==> config.mk <==
export PLATFORM = asap7
export DESIGN_NAME = alu_issue_unit
export DESIGN_NICKNAME = d
export VERILOG_FILES = /design/src/rtl/alu_pkg.sv /design/src/rtl/alu_funct_decode.sv /design/src/rtl/alu_issue_unit.sv
export SDC_FILE = /design/constraint.sdc
export NUM_CORES = 1
export LEC_CHECK = 0
export BUFFER_PORTS_ARGS = -buffer_cell BUFx2_ASAP7_75t_R
export CORE_ASPECT_RATIO = 1.25
export CORE_MARGIN = 2
export CORE_UTILIZATION = 47
export CORNER = BC
export DETAILED_ROUTE_END_ITERATION = 10
export PLACE_DENSITY = 0.85
export REMOVE_ABC_BUFFERS = 1
export SETUP_SLACK_MARGIN = 10.0
export SYNTH_ARGS = -nofsm -noshare
export SYNTH_HDL_FRONTEND = slang
export SYNTH_HIERARCHICAL = 1
export SYNTH_MINIMUM_KEEP_SIZE = 0
export SYNTH_SLANG_ARGS = --single-unit
==> constraint.sdc <==
# times in ps, capacitances in fF
create_clock -name clk -period 200 [get_ports clk]
set_clock_uncertainty 5 [all_clocks]
set_input_delay 10 -clock clk [delete_from_list [all_inputs] [get_ports clk]]
set_output_delay 10 -clock clk [all_outputs]
set_load 0.5 [all_outputs]
==> src/rtl/alu_pkg.sv <==
// Shared definitions for the ALU issue unit: op codes, the legal funct list,
// FSM state encoding and the decode result record.
package alu_pkg;

    localparam logic [5:0] OP_ADD  = 6'b100000;
    localparam logic [5:0] OP_ADDU = 6'b100001;
    localparam logic [5:0] OP_SUB  = 6'b100010;
    localparam logic [5:0] OP_SUBU = 6'b100011;
    localparam logic [5:0] OP_AND  = 6'b100100;
    localparam logic [5:0] OP_OR   = 6'b100101;
    localparam logic [5:0] OP_XOR  = 6'b100110;
    localparam logic [5:0] OP_SLL  = 6'b000001;
    localparam logic [5:0] OP_SRL  = 6'b000010;
    localparam logic [5:0] OP_SRA  = 6'b000011;

    localparam int NUM_LEGAL = 10;

    // Every funct the unit will issue; anything else is reported illegal.
    localparam logic [NUM_LEGAL-1:0][5:0] LEGAL_FUNCTS = {
        OP_ADD, OP_ADDU, OP_SUB, OP_SUBU, OP_AND,
        OP_OR,  OP_XOR,  OP_SLL, OP_SRL,  OP_SRA
    };

    typedef enum logic [1:0] {
        ST_IDLE    = 2'd0,
        ST_ISSUE   = 2'd1,
        ST_CAPTURE = 2'd2,
        ST_HOLD    = 2'd3
    } state_t;

    typedef struct packed {
        logic        legal;
        logic [5:0]  op_code;
        logic [31:0] operand1;
        logic [31:0] operand2;
    } dec_t;

    function automatic logic funct_is_legal(input logic [5:0] funct);
        logic hit;
        hit = 1'b0;
        for (int i = 0; i < NUM_LEGAL; i++)
            if (LEGAL_FUNCTS[i] == funct) hit = 1'b1;
        return hit;
    endfunction

    function automatic logic funct_is_shift(input logic [5:0] funct);
        return (funct == OP_SLL) || (funct == OP_SRL) || (funct == OP_SRA);
    endfunction

endpackage

==> src/rtl/alu_funct_decode.sv <==
// Combinational funct decode: legality check and operand selection.
// Shifts take the value from rt and the amount from shamt; everything
// else operates on rs and rt.
module alu_funct_decode
    import alu_pkg::*;
(
    input  logic [10:0] instr_lo,
    input  logic [31:0] rs_data,
    input  logic [31:0] rt_data,
    output dec_t        dec
);

    logic [5:0] funct;
    logic [4:0] shamt;

    assign funct = instr_lo[5:0];
    assign shamt = instr_lo[10:6];

    // Decode legality and pick operands for the op class.
    always_comb begin
        dec          = '0;
        dec.legal    = funct_is_legal(funct);
        dec.op_code  = funct;
        if (funct_is_shift(funct)) begin
            dec.operand1 = rt_data;
            dec.operand2 = {27'd0, shamt};
        end else begin
            dec.operand1 = rs_data;
            dec.operand2 = rt_data;
        end
    end

endmodule

==> src/rtl/alu_issue_unit.sv <==
// ALU issue unit: accepts one R-type op at a time, drives registered
// operands to an external combinational ALU for a full cycle, captures the
// response and holds it until downstream takes it.
// Optional feature: define ALU_ISSUE_OVF_TRAP_EN to suppress writeback of
// signed ADD/SUB results that overflow.
module alu_issue_unit
    import alu_pkg::*;
(
    input  logic        clk,
    input  logic        rst_n,
    input  logic        in_valid,
    output logic        in_ready,
    input  logic [31:0] in_instr,
    input  logic [31:0] in_rs_data,
    input  logic [31:0] in_rt_data,
    output logic [5:0]  alu_op_code,
    output logic [31:0] alu_operand1,
    output logic [31:0] alu_operand2,
    input  logic [31:0] alu_result,
    input  logic        alu_zero,
    input  logic        alu_overflow,
    output logic        out_valid,
    input  logic        out_ready,
    output logic [31:0] out_result,
    output logic        out_zero,
    output logic        out_overflow,
    output logic [4:0]  out_rd,
    output logic        out_wr_en,
    output logic        out_illegal,
    output logic [15:0] issue_count
);

    state_t     state_q, state_d;
    dec_t       dec;
    logic       accept;
    logic [4:0] rd_q;
    logic       wr_en_cap;
    logic       unused_instr_hi;

    assign unused_instr_hi = ^in_instr[31:16];

    alu_funct_decode u_decode (
        .instr_lo (in_instr[10:0]),
        .rs_data  (in_rs_data),
        .rt_data  (in_rt_data),
        .dec      (dec)
    );

    // Ready only while idle and out of reset.
    assign in_ready  = rst_n && (state_q == ST_IDLE);
    assign accept    = in_valid && (state_q == ST_IDLE);
    assign out_valid = (state_q == ST_HOLD);

    // Writeback enable for a captured legal result.
    always_comb begin
        wr_en_cap = 1'b1;
`ifdef ALU_ISSUE_OVF_TRAP_EN
        if (alu_overflow && ((alu_op_code == OP_ADD) || (alu_op_code == OP_SUB)))
            wr_en_cap = 1'b0;
`endif
    end

    // State register.
    always_ff @(posedge clk or negedge rst_n) begin
        if (!rst_n) state_q <= ST_IDLE;
        else        state_q <= state_d;
    end

    // Next-state logic.
    always_comb begin
        state_d = state_q;
        case (state_q)
            ST_IDLE:    if (accept) state_d = dec.legal ? ST_ISSUE : ST_HOLD;
            ST_ISSUE:   state_d = ST_CAPTURE;
            ST_CAPTURE: state_d = ST_HOLD;
            ST_HOLD:    if (out_ready) state_d = ST_IDLE;
            default:    state_d = ST_IDLE;
        endcase
    end

    // Issue registers and issue counter, loaded on a legal accept only.
    always_ff @(posedge clk or negedge rst_n) begin
        if (!rst_n) begin
            alu_op_code  <= '0;
            alu_operand1 <= '0;
            alu_operand2 <= '0;
            rd_q         <= '0;
            issue_count  <= '0;
        end else if (accept && dec.legal) begin
            alu_op_code  <= dec.op_code;
            alu_operand1 <= dec.operand1;
            alu_operand2 <= dec.operand2;
            rd_q         <= in_instr[15:11];
            if (issue_count != 16'hFFFF)
                issue_count <= issue_count + 16'd1;
        end
    end

    // Result registers: filled in CAPTURE, or with an illegal marker
    // straight from IDLE; untouched in HOLD so they stay stable.
    always_ff @(posedge clk or negedge rst_n) begin
        if (!rst_n) begin
            out_result   <= '0;
            out_zero     <= 1'b0;
            out_overflow <= 1'b0;
            out_rd       <= '0;
            out_wr_en    <= 1'b0;
            out_illegal  <= 1'b0;
        end else if (accept && !dec.legal) begin
            out_result   <= '0;
            out_zero     <= 1'b0;
            out_overflow <= 1'b0;
            out_rd       <= in_instr[15:11];
            out_wr_en    <= 1'b0;
            out_illegal  <= 1'b1;
        end else if (state_q == ST_CAPTURE) begin
            out_result   <= alu_result;
            out_zero     <= alu_zero;
            out_overflow <= alu_overflow;
            out_rd       <= rd_q;
            out_wr_en    <= wr_en_cap;
            out_illegal  <= 1'b0;
        end
    end

endmodule

==> asap7_excerpts/config.mk <==
# From asap7/config.mk (excerpt)
# The design's config.mk overrides what is set with ?=.
export DONT_USE_CELLS          = *x1p*_ASAP7* *xp*_ASAP7*
export DONT_USE_CELLS          += SDF* ICG*
export PLACE_DENSITY ?= 0.60
export MIN_ROUTING_LAYER       ?= M2
export MIN_CLK_ROUTING_LAYER   ?= M4
export MAX_ROUTING_LAYER       ?= M7
==> asap7_excerpts/tech.lef <==
# From asap7/lef/asap7_tech_1x_201209.lef (excerpt)
LAYER M1
  TYPE ROUTING ;
  DIRECTION VERTICAL ;
  PITCH 0.036 ;
  WIDTH 0.018 ;
END M1
LAYER M2
  TYPE ROUTING ;
  DIRECTION HORIZONTAL ;
  WIDTH 0.018 ;
  PITCH 0.045 0.036 ;
END M2
LAYER M3
  TYPE ROUTING ;
  DIRECTION VERTICAL ;
  PITCH 0.036 ;
  WIDTH 0.018 ;
END M3
LAYER M4
  TYPE ROUTING ;
  DIRECTION HORIZONTAL ;
  PITCH 0.048 ;
  WIDTH 0.024 ;
END M4
LAYER M5
  TYPE ROUTING ;
  DIRECTION VERTICAL ;
  PITCH 0.048 ;
  WIDTH 0.024 ;
END M5
LAYER M6
  TYPE ROUTING ;
  DIRECTION HORIZONTAL ;
  PITCH 0.064 ;
  WIDTH 0.032 ;
END M6
LAYER M7
  TYPE ROUTING ;
  DIRECTION VERTICAL ;
  PITCH 0.064 ;
  WIDTH 0.032 ;
  TYPE ROUTING ;
  DIRECTION VERTICAL ;
END M7
# From asap7/lef/asap7sc7p5t_28_R_1x_220121a.lef (excerpt)
SITE asap7sc7p5t
  CLASS CORE ;
  SIZE 0.054 BY 0.270 ;
END asap7sc7p5t
==> asap7_excerpts/setRC.tcl <==
# From asap7/setRC.tcl (excerpt)
# kohm/um and fF/um, for estimates until the routed wires are extracted.
set_layer_rc -layer M2 -resistance 4.62311E-02 -capacitance 1.84542E-01
set_layer_rc -layer M3 -resistance 3.63251E-02 -capacitance 1.53955E-01
set_layer_rc -layer M4 -resistance 2.03083E-02 -capacitance 1.89434E-01
set_layer_rc -layer M5 -resistance 1.93005E-02 -capacitance 1.71593E-01
set_layer_rc -layer M6 -resistance 1.18619E-02 -capacitance 1.76146E-01
set_layer_rc -layer M7 -resistance 1.25311E-02 -capacitance 1.47030E-01
set_wire_rc -signal -resistance 3.23151E-02 -capacitance 1.73323E-01
set_wire_rc -clock -resistance 5.13971E-02 -capacitance 1.44549E-01
==> asap7_excerpts/cells.lib <==
/* Excerpt of the cell library that the flow read, with its values unchanged. It holds, for a
   selection of cell families, the type with the most total area after synthesis of the first run.
   It also covers part of the worst setup path after layout of the first run. Delay tables are given
   for some arcs of that path. Further tables are examples, with their first few index points only.
   All files have the units and conditions of the first. Other cells, attributes and tables are
   omitted. */
/* asap7/lib/NLDM/asap7sc7p5t_AO_RVT_FF_nldm_211120.lib.gz */
library (asap7sc7p5t_AO_RVT_FF_nldm_211120) {
  delay_model : table_lookup;
  capacitive_load_unit (1,ff);
  leakage_power_unit : "1pW";
  time_unit : "1ps";
  voltage_unit : "1V";
  input_threshold_pct_fall : 50;
  input_threshold_pct_rise : 50;
  nom_temperature : 0;
  nom_voltage : 0.77;
  output_threshold_pct_fall : 50;
  output_threshold_pct_rise : 50;
  slew_lower_threshold_pct_fall : 10;
  slew_lower_threshold_pct_rise : 10;
  slew_upper_threshold_pct_fall : 90;
  slew_upper_threshold_pct_rise : 90;
  operating_conditions (PVT_0P77V_0C) {
    process : 1;
    temperature : 0;
    voltage : 0.77;
  }
  cell (AO21x1_ASAP7_75t_R) {
    area : 0.08748;
    leakage_power () {
      value : 82.0151;
    }
    pin (Y) {
      direction : output;
      function : "(A1 * A2) + (B)";
    }
    pin (A1) {
      direction : input;
      capacitance : 0.620008;
    }
    pin (A2) {
      direction : input;
      capacitance : 0.634173;
    }
    pin (B) {
      direction : input;
      capacitance : 0.634463;
    }
  }
}
/* asap7/lib/NLDM/asap7sc7p5t_INVBUF_RVT_FF_nldm_220122.lib.gz */
library (asap7sc7p5t_INVBUF_RVT_FF_nldm_211120) {
  lu_table_template (delay_template_7x7_x1) {
    variable_1 : input_net_transition;
    variable_2 : total_output_net_capacitance;
  }
  cell (BUFx6f_ASAP7_75t_R) {
    area : 0.1458;
    pin (Y) {
      direction : output;
      function : "A";
      timing () {
        related_pin : "A";
        timing_sense : positive_unate;
        timing_type : combinational;
        cell_rise (delay_template_7x7_x1) {
          index_1 ("5, 10, 20, 40, 80, 160, 320");
          index_2 ("2.88, 5.76, 11.52, 23.04, 46.08, 92.16, 184.32");
          values ( \
            "11.1796, 12.8783, 15.8158, 21.211, 31.6714, 52.4367, 93.878", \
            "12.7552, 14.4453, 17.3573, 22.7503, 33.1754, 54.0266, 95.4381", \
            "15.2904, 17.0001, 19.9247, 25.3504, 35.7968, 56.5456, 97.9057", \
            "18.7636, 20.5212, 23.5191, 28.9429, 39.4394, 60.216, 101.649", \
            "23.2679, 25.1298, 28.2278, 33.6601, 44.03, 64.9119, 106.453", \
            "28.7549, 30.8306, 34.1025, 39.6278, 50.11, 70.8639, 112.367", \
            "34.8474, 37.2272, 40.9109, 46.8083, 57.3144, 77.7961, 119.399" \
          );
        }
      }
    }
    pin (A) {
      direction : input;
      capacitance : 1.33316;
    }
  }
  cell (INVx1_ASAP7_75t_R) {
    area : 0.04374;
    leakage_power () {
      value : 32.6162;
    }
    pin (Y) {
      direction : output;
      function : "!A";
    }
    pin (A) {
      direction : input;
      capacitance : 0.683716;
    }
  }
}
/* asap7/lib/NLDM/asap7sc7p5t_SIMPLE_RVT_FF_nldm_211120.lib.gz */
library (asap7sc7p5t_SIMPLE_RVT_FF_nldm_250407) {
  lu_table_template (delay_template_7x7) {
    variable_1 : input_net_transition;
    variable_2 : total_output_net_capacitance;
  }
  power_lut_template (power_template_7x7) {
    variable_1 : input_transition_time;
    variable_2 : total_output_net_capacitance;
  }
  cell (AND3x1_ASAP7_75t_R) {
    area : 0.08748;
    pin (Y) {
      direction : output;
      function : "(A * B * C)";
      timing () {
        related_pin : "B";
        timing_sense : positive_unate;
        timing_type : combinational;
        cell_rise (delay_template_7x7) {
          index_1 ("5, 10, 20, 40, 80, 160, 320");
          index_2 ("0.72, 1.44, 2.88, 5.76, 11.52, 23.04, 46.08");
          values ( \
            "16.7725, 19.377, 23.8259, 31.8249, 47.072, 77.2787, 137.556", \
            "17.7186, 20.3156, 24.7689, 32.771, 48.0234, 78.2219, 138.515", \
            "19.5793, 22.1907, 26.653, 34.652, 49.9277, 80.1295, 140.418", \
            "22.2795, 24.9614, 29.5257, 37.6974, 53.023, 83.2383, 143.532", \
            "26.2325, 28.9676, 33.5729, 41.7565, 57.2065, 87.5833, 147.897", \
            "31.7725, 34.6854, 39.4779, 47.7063, 63.1082, 93.4879, 153.993", \
            "39.2848, 42.629, 47.7858, 56.3258, 71.9671, 102.407, 162.912" \
          );
        }
      }
    }
    pin (A) {
      direction : input;
      capacitance : 0.653322;
    }
    pin (B) {
      direction : input;
      capacitance : 0.612447;
    }
    pin (C) {
      direction : input;
      capacitance : 0.645417;
    }
  }
  cell (NOR2x1_ASAP7_75t_R) {
    area : 0.08748;
    cell_leakage_power : 45.8729;
    leakage_power () {
      value : 45.8729;
    }
    pin (Y) {
      direction : output;
      function : "(!A * !B)";
      internal_power () {
        related_pin : "B";
        rise_power (power_template_7x7) {
          index_1 ("5, 10");
          index_2 ("0.72, 1.44, 2.88");
          values ( \
            "0.582777, 0.596245, 0.607077", \
            "0.567803, 0.578972, 0.593691" \
          );
        }
      }
    }
    pin (A) {
      direction : input;
      capacitance : 1.08944;
    }
    pin (B) {
      direction : input;
      capacitance : 1.10419;
    }
  }
}
/* asap7/lib/NLDM/asap7sc7p5t_SEQ_RVT_FF_nldm_220123.lib */
library (asap7sc7p5t_SEQ_RVT_FF_nldm_220123) {
  lu_table_template (delay_template_7x7) {
    variable_1 : input_net_transition;
    variable_2 : total_output_net_capacitance;
  }
  power_lut_template (passive_power_template_7x1) {
    variable_1 : input_transition_time;
  }
  cell (DFFASRHQNx1_ASAP7_75t_R) {
    area : 0.37908;
    leakage_power () {
      value : 190.671;
    }
    pin (QN) {
      direction : output;
      function : "IQN";
      timing () {
        related_pin : "CLK";
        timing_sense : non_unate;
        timing_type : rising_edge;
        cell_rise (delay_template_7x7) {
          index_1 ("5, 10, 20, 40, 80, 160, 320");
          index_2 ("0.72, 1.44, 2.88, 5.76, 11.52, 23.04, 46.08");
          values ( \
            "36.9439, 40.4758, 46.3054, 55.9834, 72.4464, 103.23, 163.707", \
            "38.459, 42.001, 47.8334, 57.5094, 74.0094, 104.727, 165.441", \
            "41.1668, 44.7092, 50.5411, 60.2201, 76.7139, 107.432, 168.159", \
            "45.1073, 48.6359, 54.4694, 64.1477, 80.6348, 111.372, 172.001", \
            "50.24, 53.786, 59.6159, 69.2883, 85.7843, 116.456, 177.253", \
            "56.9003, 60.432, 66.263, 75.9417, 92.3965, 123.158, 183.723", \
            "64.9872, 68.507, 74.3301, 83.9773, 100.474, 131.281, 191.669" \
          );
        }
      }
    }
    pin (CLK) {
      direction : input;
      capacitance : 0.503152;
      internal_power () {
        when : "(!D * !RESETN * !SETN * !QN)";
        rise_power (passive_power_template_7x1) {
          index_1 ("5, 10, 20");
          values ( \
            "0.3345, 0.32966, 0.324972" \
          );
        }
      }
    }
    pin (D) {
      direction : input;
      capacitance : 0.623429;
    }
    pin (RESETN) {
      direction : input;
      capacitance : 0.802909;
    }
    pin (SETN) {
      direction : input;
      capacitance : 1.16446;
    }
    ff (IQN,IQNN) {
      clear : "!SETN";
      clocked_on : "CLK";
      next_state : "!D";
      preset : "!RESETN";
    }
  }
}
# The excerpt's cells in the synthesized netlist of the first run
# synth_cells_by_type
cell	count	total_area_um2
DFFASRHQNx1	134	50.797
NOR2x1	89	7.786
AO21x1	84	7.348
INVx1	131	5.730
BUFx6f	7	1.021
AND3x1	9	0.787
types not in the excerpt (25)	233	24.115
all cells	687	97.584

# Slew, load and delay along the final worst setup path of the first run
# Loads are pin plus wire capacitance. Wire resistance can move a delay away from a plain table lookup.
# layout_path_start
kind	register to output
launch_clk_at_ps	60.6
# layout_path_arcs
cell	arc	edges	wire_delay_in_ps	in_slew_ps	load_fF	cell_delay_ps	t_out_ps
DFFASRHQNx1	CLK to QN	rise to rise	0.0	12.0	4.45	53.4	114.0
BUFx6f	A to Y	rise to rise	0.8	38.1	15.40	23.9	138.6
AND3x1	B to Y	rise to rise	1.1	21.3	1.26	21.7	161.4
BUFx2	A to Y	rise to rise	0.2	12.7	1.81	15.6	177.1
# layout_path_end
arrival_time_ps	177.5
required_ps	185.0
slack_ps	7.5

==> metrics.md, run 1 <==
| Metric | Value |
|---|---|
| DIE AREA | roughly 340 µm² |
| Worst EP required | ~190 ps |
| Yosys warnings | 33 |
| DRT Pass-1 Iters | 4 |
| Crit path max fanout | 20 |
| Hold WC Path Type | in -> reg |
| Min-Delay Path Depth | 5 |
| Synthesized flop and latch total | 134 |
| Root Buffer | BUFx4 |
| Die H | around 20 µm |
| Ant. Diodes | 0 |
| Share of layout cells above drive strength 1 | 0.535 |
| F_max | about 5200 MHz |
| Via density | 6.41 |
| CTS Sinks | 134 |
| Mean routed wirelength per cell | between 2 and 2.5 µm |
| Detailed placement HPWL | between 1.5 and 2 mm |
| Post-Layout Cell Count | 1599 |
| Worst slew pin tran | roughly 140 ps |
| Startpoint Class | flop |
| Seq/Total Area, Yosys | 0.521 |
| Total CTS buffers | 17 |
| Total grt overflow | 0 |
| Critical-path cell list | BUFx6f -> AND3x1 -> BUFx2 |
| Synth area leader | DFFASRHQNx1 |
| Vias in the first global route | 8874 |
| Static Leak | 83.2 nW |
| IO Port Bufs | 246 |
| Total Power | 0.00550 W |
| Setup violators final | 0 |
| Placement Rows | slightly below 60 |
| Global placement routability congestion | about 0.56 |
| Max VDD drop | between 10 and 15 mV |
| Main synth FF type | DFFASRHQNx1 |
| TritonCTS clock tree | built |
| Synth top area cells | DFFASRHQNx1 (52%), NOR2x1 (8.0%), AO21x1 (7.5%) |
| GRT Util Overall | 0.110 |
| # DRC | 0 |
| Fin nets | approximately 1600 |
| CP max stage delay | 53 ps |
| First-pass GRT wire length | ~4.8 mm |
| Initial Util | 0.479 |
| Synth Area per Inst | 0.142 µm² |
| Rel. slew slack | 0.549 |
| Total number of vias | between 10000 and 15000 |
| Min Tclk post-route | ~190 ps |
| Mapped Cells | roughly 690 |
| H-tree depth | 4 |
| Post-Syn Area | between 90 and 100 µm² |
| CP Class | reg -> out |
| Max Cap Violations | 0 |
| PD cells | 34500 mW/mm² |
| Final Max Tran Viols | 0 |
| Tcrit/Tclk final | 0.962 |
| Largest net degree at the start of global routing | 80 |
| Die X | approximately 17 µm |
| Clock-pin slew on the worst setup and hold paths | about 12 ps |
| Slowest cell on crit path | DFFASRHQNx1 |
| Unique masters post-synth | 31 |
| Total wire length | approximately 3.6 mm |
| Placed cell count | between 1000 and 1500 |
| Status | completed |
| R2r worst-path depth | 6 |
| P&R area growth vs syn | 63.2% |
| Hold Vio Cnt, Final | 0 |
| Core Box Area | 204 µm² |
| Crit. End Element | output pin |
| Hold WS | 1.83 ps |
| Clock Latency Late Sink | 62 ps |
| Share of the synthesized area in the top cell type | 0.521 |
| Boundary pin count | ~260 |
| Clock tree buffer depth | 2 |
| RSZ-0062 raised after global routing | true |
| Worst Path Arrival | 177 ps |
| Antenna-violating nets left | 0 |
| DR iter-0 viols | between 200 and 300 |
| Share of synthesized registers carrying an async set or reset | 1.00 |
what timing repair did:
action	in CTS	in global routing
pin swaps	0	2
setup buffers	1	7
hold endpoints to repair	256	74
setup endpoints to repair	4	23
gates cloned	1	0
gates resized for setup	4	1
hold buffers	242	149
area by class of cell:
type,instances,area (µm²)
multi-input combinational,365,36.2
clock inverter,14,2.03
tie,134,5.86
timing repair buffer,684,51.5
tap,118,3.44
sequential,134,50.8
inverter,132,5.79
fill,764,44.6
clock buffer,18,3.60
cell usage after synthesis, types with 5 or more instances:
| library cell | n |
|---|---|
| AND2x2 | 30 |
| AND3x1 | 9 |
| AND4x1 | 39 |
| AO21x1 | 84 |
| AO21x2 | 30 |
| AO221x1 | 5 |
| AO32x1 | 34 |
| BUFx2 | 35 |
| BUFx3 | 12 |
| BUFx6f | 7 |
| DFFASRHQNx1 | 134 |
| INVx1 | 131 |
| NOR2x1 | 89 |
| OR4x1 | 10 |
| XNOR2x2 | 6 |
state kept, by name, summed over array words and instances (netlist names):
register	cells
alu_op_code	6
alu_operand1	32
alu_operand2	32
issue_count	16
out_illegal	1
out_overflow	1
out_rd	5
out_result	32
out_wr_en	1
out_zero	1
rd_q	5
state_q	2
path summary, 6_finish.rpt:
check	start	to	slack [ps]
worst max-delay path	state_q[0]	in_ready	8
worst min-delay path	in_instr[5]	alu_op_code[5]	2
worst max register to register	state_q[0]	alu_op_code[3]	10
worst min register to register	out_wr_en	out_wr_en	38
max in group asynchronous	rst_n	alu_operand1[3]	110
min in group asynchronous	rst_n	alu_operand1[11]	14
worst max-delay path, delay by kind of cell (launching register included):
kind                   cells  cell delay (ps)
buffers and inverters      2               39
and+or+nand+nor            1               22
DFF                        1               53
placed cells by master (no fill, tap or decap), types with 2 or more instances in the layout:
cell type	synthesis	routed
INVx1	131	131
INVx3	0	3
INVx4	0	2
AO221x1	5	5
INVx5	0	6
AND2x2	30	30
AO21x1	84	84
BUFx10	0	16
XNOR2x2	6	6
AND3x1	9	9
OA21x2	2	2
AND4x1	39	38
XNOR2x1	4	4
BUFx6f	7	16
NAND2x1	4	4
NOR2x1	89	89
AOI21x1	4	4
CKINVDCx6p67	0	2
DFFASRHQNx1	134	134
OR3x1	4	4
TIEHIx1	1	134
OAI21x1	4	4
AO21x2	30	30
AO32x1	34	34
OR4x1	10	9
BUFx2	35	637
BUFx3	12	30
kinds of logic (layout without fill, tap and decap cells):
kind of cell,Yosys count,in the layout,share of synthesized area
other,1,134,0.000448
XOR/XNOR,10,10,0.0170
AO/OA/AOI/OAI,165,165,0.169
buffers and inverters,187,848,0.108
flip-flops,134,134,0.521
AND/OR/NAND/NOR,190,190,0.185
stage by stage:
step,setup WS [ps],utilization,area [µm²],TNS [ps]
6_report,7.54,0.781,159,0
5_1_grt,2.77,0.781,159,0
4_1_cts,10.5,0.725,148,0
3_5_place_dp,-0.122,0.610,124,-0.122
3_3_place_gp,0.846,0.610,124,0
2_1_floorplan,-440,-,98.7,-34415
routing by layer:
layer,GRT usage,vias up,wire [µm]
M1,-,3666,-
M2,0.195,5206,906
M3,0.243,1111,1880
M4,0.0405,265,470
M5,0.0589,4,361
M6,0,4,0
M7,0,-,11
power breakdown:
part / internal (W) / switching [W]
combinational: 0.00135 / 0.00105
sequential: 0.00171 / 0.000331
clock: 0.000557 / 0.000491
No activity file was read; power rests on OpenSTA's default activity.
==> run 2, diff against run 1 <==
- ABC_AREA: not set -> 1
- CORE_ASPECT_RATIO: 1.25 -> not set
- CORE_UTILIZATION: 47 -> 48
- SKIP_CTS_REPAIR_TIMING: not set -> 1
==> run 2 against run 1 <==
Against the previous run: global-route usage fell by 2.6 points; die area rose by 4.8%; largest power group unchanged; register-to-register slack got worse by 2 ps; the flow now finishes with violations (hold timing); design area fell by 1.5%; critical path type is now reg -> reg.
==> metrics.md, run 2 <==
| Metric | Value |
|---|---|
| # DRC | 0 |
| Worst Path Arrival | approximately 230 ps |
| IO Port Bufs | between 200 and 250 |
| RSZ-0062 raised after global routing | true |
| R2r startpoint | state_q[0] |
| Post-Syn Area | 106 µm² |
| Share of layout cells above drive strength 1 | 0.447 |
| Via density | between 6 and 7 |
| Main synth FF type | DFFASRHQNx1 |
| XOR/XNOR share of the synthesized area | 0.0197 |
| Unique masters post-synth | 29 |
| Boundary pin count | 263 |
| Design area | 157 µm² |
| Critical-path cell list | BUFx3 -> NAND2x2 -> NOR2x2 -> BUFx6f -> BUFx6f -> NOR2x1 -> AO21x1 |
| DP Area | about 130 µm² |
| Max Cap Violations | 0 |
| F_max | 5220 MHz |
| TritonCTS clock tree | built |
| Synth Area per Inst | ~0.14 µm² |
| Clock Latency Late Sink | 62 ps |
| Crit path max fanout | 19 |
| Total grt overflow | 0 |
| Max VDD drop | between 10 and 15 mV |
| CP max stage delay | approximately 46 ps |
| Total CTS buffers | 17 |
| Synthesized flop and latch total | between 100 and 150 |
| Core Box Area | 216 µm² |
| Most frequent cells in the layout | BUFx2 (502), INVx1 (177), DFFASRHQNx1 (134), TIEHIx1 (134), NOR2x1 (97) |
| Placement Rows | 54 |
| DR iter-0 viols | roughly 220 |
| Mapped Cells | about 770 |
| PD cells | ~34000 mW/mm² |
| FF-to-FF End | alu_operand2[2] |
| Seq/Total Area, Yosys | 0.479 |
| Largest family of logic cells by synthesized area | compound AO/OA/AOI/OAI gates |
| Hold Vio Cnt, Final | 96 |
| H-tree depth | 4 |
| CP Class | reg -> reg |
| Ant. Diodes | 0 |
| Status | complete, but fails checks |
| Setup violators final | 0 |
| Commonest cells in the netlist | INVx1 (177), DFFASRHQNx1 (134), NOR2x1 (98), OAI21x1 (82), AO21x1 (78) |
| Final Max Tran Viols | 0 |
| Die X | 18.9 µm |
| Startpoint Class | flop |
| Worst slew pin tran | 206 ps |
| Total Power | 0.00536 W |
| R2R Setup Slk | 8 ps |
| P&R area growth vs syn | 48.0% |
| Hold WC Path Type | in -> reg |
| CTS Sinks | around 130 |
| Largest registers | alu_operand1 (32), alu_operand2 (32), out_result (32) |
| Static Leak | 80.1 nW |
| GRT Util Overall | 0.0845 |
| First-pass GRT wire length | between 3 and 4 mm |
| Synth area leader | DFFASRHQNx1 |
| Root Buffer | BUFx4 |
| Clock-pin slew on the worst setup and hold paths | ~13 ps |
| Clock tree buffer depth | 2 |
| DIE AREA | 356 µm² |
| Hold WS | -32.7 ps |
| Largest net degree at the start of global routing | 65 |
| Synth top area cells | DFFASRHQNx1 (48%), OAI21x1 (9.0%), NOR2x1 (8.1%) |
| Adder-cell area share of the yosys netlist | 0 |
| Total wire length | 3.08 mm |
| Share of the synthesized area in the top cell type | 0.479 |
| Min Tclk post-route | between 150 and 200 ps |
| Initial Util | 0.492 |
| Setup crit end | alu_operand2[2] |
| Crit. End Element | flop |
| Share of synthesized registers carrying an async set or reset | 1.00 |
| Global placement routability congestion | ~0.55 |
| Tcrit/Tclk final | 0.958 |
| Compound-Gate Fraction of Synth Area | 0.210 |
| Top cell by count, worst path | BUFx6f |
| Vias in the first global route | roughly 7300 |
| Crit path from | state_q[0] |
| Commonest non-fill, non-tap cell in the layout | BUFx2 |
| Failing checks | hold timing |
| Worst EP required | between 200 and 250 ps |
| Simple-gate share of the synthesized area | 0.169 |
| Yosys warnings | 33 |
| Mean routed wirelength per cell | roughly 2.0 µm |
| Fin nets | about 1500 |
| Total number of vias | between 9000 and 10000 |
| Die H | 18.9 µm |
| Most common cell in the netlist | INVx1 |
| Rel. slew slack | 0.356 |
| DRT Pass-1 Iters | 4 |
| Slowest cell on crit path | DFFASRHQNx1 |
| R2r worst-path depth | 7 |
| Detailed placement HPWL | approximately 2.0 mm |
| Antenna-violating nets left | 0 |
-- run 2: worst max-delay path, delay by kind of cell, from the launching register on --
kind | cells | cell delay (ps)
simple gates | 3 | 41
buf+inv | 3 | 60
compound gates | 1 | 16
flops | 1 | 46
-- run 2: cell type report --
cell class	count	area, µm²
Fill cell	871	58.8
Clock inverter	15	2.10
Multi-Input combinational cell	401	42.4
Clock buffer	17	3.37
Tie cell	134	5.86
Sequential cell	134	50.8
Timing Repair Buffer	547	41.3
Tap cell	108	3.15
Inverter	180	7.95
-- run 2: worst min-delay path by stage --
stage                         from                to  cells after the start
finish              in_rs_data[14]  alu_operand1[14]                      4
global route        in_rt_data[17]  alu_operand2[17]                      3
CTS                   in_instr[13]           rd_q[2]                      2
detailed placement    in_instr[13]           rd_q[2]                      2
global placement      in_instr[13]           rd_q[2]                      2
floorplan                    rst_n    alu_op_code[0]                      0
-- run 2: where the power goes --
| group | total, W | leakage (nW) | switching [W] | internal [W] |
|---|---|---|---|---|
| combinational | 0.00231 | 59.7 | 0.00105 | 0.00126 |
| clock | 0.00101 | 4.35 | 0.000485 | 0.000526 |
| sequential | 0.00204 | 16.0 | 0.000314 | 0.00172 |
| total | 0.00536 | 80.1 | 0.00185 | 0.00351 |
-- run 2: cells by family (layout without fill, tap and decap cells) --
kind of cell,count (synthesis),count (layout)
XOR/XNOR,13,13
AO/OA/AOI/OAI,208,208
other,1,134
AND/OR/NAND/NOR,180,180
buffers and inverters,229,759
flip-flops,134,134
-- run 2: routing by layer --
metal | vias to the layer above | wire length, µm | part of all wire | track usage
M7 | - | 0 | 0 | 0
M6 | 0 | 0 | 0 | 0
M5 | 0 | 132 | 0.043 | 0.0302
M4 | 122 | 504 | 0.16 | 0.0598
M3 | 862 | 1460 | 0.47 | 0.146
M2 | 4960 | 987 | 0.32 | 0.185
M1 | 3543 | - | - | -
-- run 2: metrics by stage --
step                      TNS (ps)  utilization  setup slack, ps  cells
after global routing             0        0.727             5.84   1536
final                            0        0.727             8.48   1536
after CTS                    -20.1        0.634            -10.5   1266
after detailed placement         0        0.609             3.17   1234
after floorplan             -32553            -             -359    849
after global placement           0        0.609             5.96   1234
==> run 3, diff against run 2 <==
- PLACE_DENSITY: 0.85 -> 0.79
==> run 3 against run 2 <==
Against the previous run: the flow still finishes with violations (hold timing); clock power grew 9%; fmax fell by 2.6%; design area up 0.39%; critical path type unchanged; critical endpoint is now alu_operand2[1]; largest cell class unchanged.
==> metrics.md, run 3 (synthesis gave the netlist of run 2 again) <==
| Metric | Value |
|---|---|
| Status | complete, but fails checks |
| Failing checks | hold timing |
| Detailed placement HPWL | around 2 mm |
| Max Cap Violations | 0 |
| DR iter-0 viols | ~230 |
| Fin nets | about 1600 |
| Worst EP required | between 200 and 250 ps |
| # DRC | 0 |
| Core Box Area | around 220 µm² |
| Max VDD drop | about 11 mV |
| Hold Vio Cnt, Final | between 90 and 100 |
| Ant. Diodes | 0 |
| Die X | approximately 19 µm |
| Setup violators final | 0 |
| Fill cells | 929 |
| CP max stage delay | 55 ps |
| Post-layout util | 0.730 |
| Startpoint Class | flop |
| Global placement routability congestion | between 0.5 and 0.6 |
| Antenna-violating nets left | 0 |
| Largest delay contributor family on the critical path | flip-flops |
| Root Buffer | BUFx4 |
| Min Tclk post-route | slightly below 200 ps |
| DP Area | 131 µm² |
| Boundary pin count | around 260 |
| Clock-pin slew on the worst setup and hold paths | between 10 and 15 ps |
| Rel. slew slack | 0.360 |
| Total CTS buffers | 17 |
| TritonCTS clock tree | built |
| GRT Util Overall | 0.0847 |
| Mean routed wirelength per cell | 2.03 µm |
| Critical-path cell list | NAND2x2 -> NOR2x2 -> BUFx6f -> BUFx6f -> NOR2x1 -> AO21x1 |
| Setup TNS | 0 ps |
| Clock Latency Late Sink | ~61 ps |
| F_max | between 5000 and 6000 MHz |
| Vias in the first global route | between 7000 and 8000 |
| Hold WC Path Type | in -> reg |
| Worst Path Arrival | between 200 and 250 ps |
| Top cell by count, worst path | BUFx6f |
| IO Port Bufs | 246 |
| Total wire length | a little over 3 mm |
| Crit path from | state_q[0] |
| Die H | 18.9 µm |
| Min-delay src | in_rs_data[30] |
| Largest registers | alu_operand1 (32), alu_operand2 (32), out_result (32) |
| Total Power | around 0.0056 W |
| Slowest cell on crit path | DFFASRHQNx1 |
| Design area | ~160 µm² |
| H-tree depth | 4 |
| DRT Pass-1 Iters | 4 |
| RSZ-0062 raised after global routing | true |
| Largest net degree at the start of global routing | 81 |
| Most frequent cells in the layout | BUFx2 (503), INVx1 (177), DFFASRHQNx1 (134), TIEHIx1 (134), NOR2x1 (95) |
| P&R area growth vs syn | 48.6% |
| Clock tree buffer depth | 2 |
| Final Max Tran Viols | 0 |
| Commonest non-fill, non-tap cell in the layout | BUFx2 |
| Tcrit/Tclk final | 0.983 |
| Crit. End Element | flop |
| Total grt overflow | 0 |
| CP Class | reg -> reg |
| Placed cell count | about 1200 |
| PD cells | 35800 mW/mm² |
| Total number of vias | around 9500 |
| Hold WS | -33.2 ps |
| Via density | a little over 6 |
| Worst slew pin tran | approximately 200 ps |
| Share of layout cells above drive strength 1 | 0.450 |
| Placement Rows | 54 |
| Static Leak | between 80 and 90 nW |
| Post-Layout Cell Count | between 1500 and 2000 |
| CTS Sinks | between 100 and 150 |
| R2r startpoint | state_q[0] |
| Crit path max fanout | 17 |
| Critical path buffers and inverters | 2 |
| Initial Util | 0.492 |
| First-pass GRT wire length | just under 4 mm |
| DIE AREA | ~360 µm² |
## run 3: stage by stage
step / setup slack [ps] / hold WS (ps)
floorplan: -359 / -11.9
global placement: 2.82 / 21.2
detailed placement: 0.953 / 21.5
CTS: -8.80 / -44.3
global route: 1.61 / -36.1
finish: 3.44 / -33.2
## run 3: worst paths after layout
path                       cells after the start  slack (ps)          endpoint
max                                            6           3   alu_operand2[1]
min                                            4         -33  alu_operand1[30]
max reg2reg                                    6           3   alu_operand2[1]
min reg2reg                                    1          39    issue_count[2]
max in group asynchronous                      7         107  alu_operand1[15]
min in group asynchronous                      6           9   alu_operand1[7]
## run 3: final cells by class
| type | instances | area (µm²) | share of cell area |
|---|---|---|---|
| tie | 134 | 5.86 | 0.0372 |
| multi-input combinational | 401 | 42.5 | 0.270 |
| timing repair buffer | 550 | 42.0 | 0.267 |
| inverter | 180 | 7.95 | 0.0504 |
| tap | 108 | 3.15 | 0.0200 |
| clock buffer | 23 | 4.61 | 0.0292 |
| sequential | 134 | 50.8 | 0.322 |
| clock inverter | 8 | 0.714 | 0.00453 |
## run 3: report_power, final
part / switching, W / total (W) / internal (W)
Sequential: 0.000316 / 0.00204 / 0.00172
Clock: 0.000434 / 0.00110 / 0.000669
Combinational: 0.00109 / 0.00250 / 0.00141
Total: 0.00184 / 0.00564 / 0.00380
## run 3: tightest hold or removal path, stage by stage
cell     delay (ps)
BUFx2            11
OAI21x1           5
OAI21x1           5
AO21x1           14
## run 3: layer usage
layer,GRT usage,vias up,wire length (µm),share of wire
M6,0,0,0,0
M7,0,-,0,0
M4,0.0622,118,522,0.17
M2,0.183,4965,975,0.31
M3,0.146,828,1490,0.48
M5,0.0302,0,130,0.042
M1,-,3548,-,-
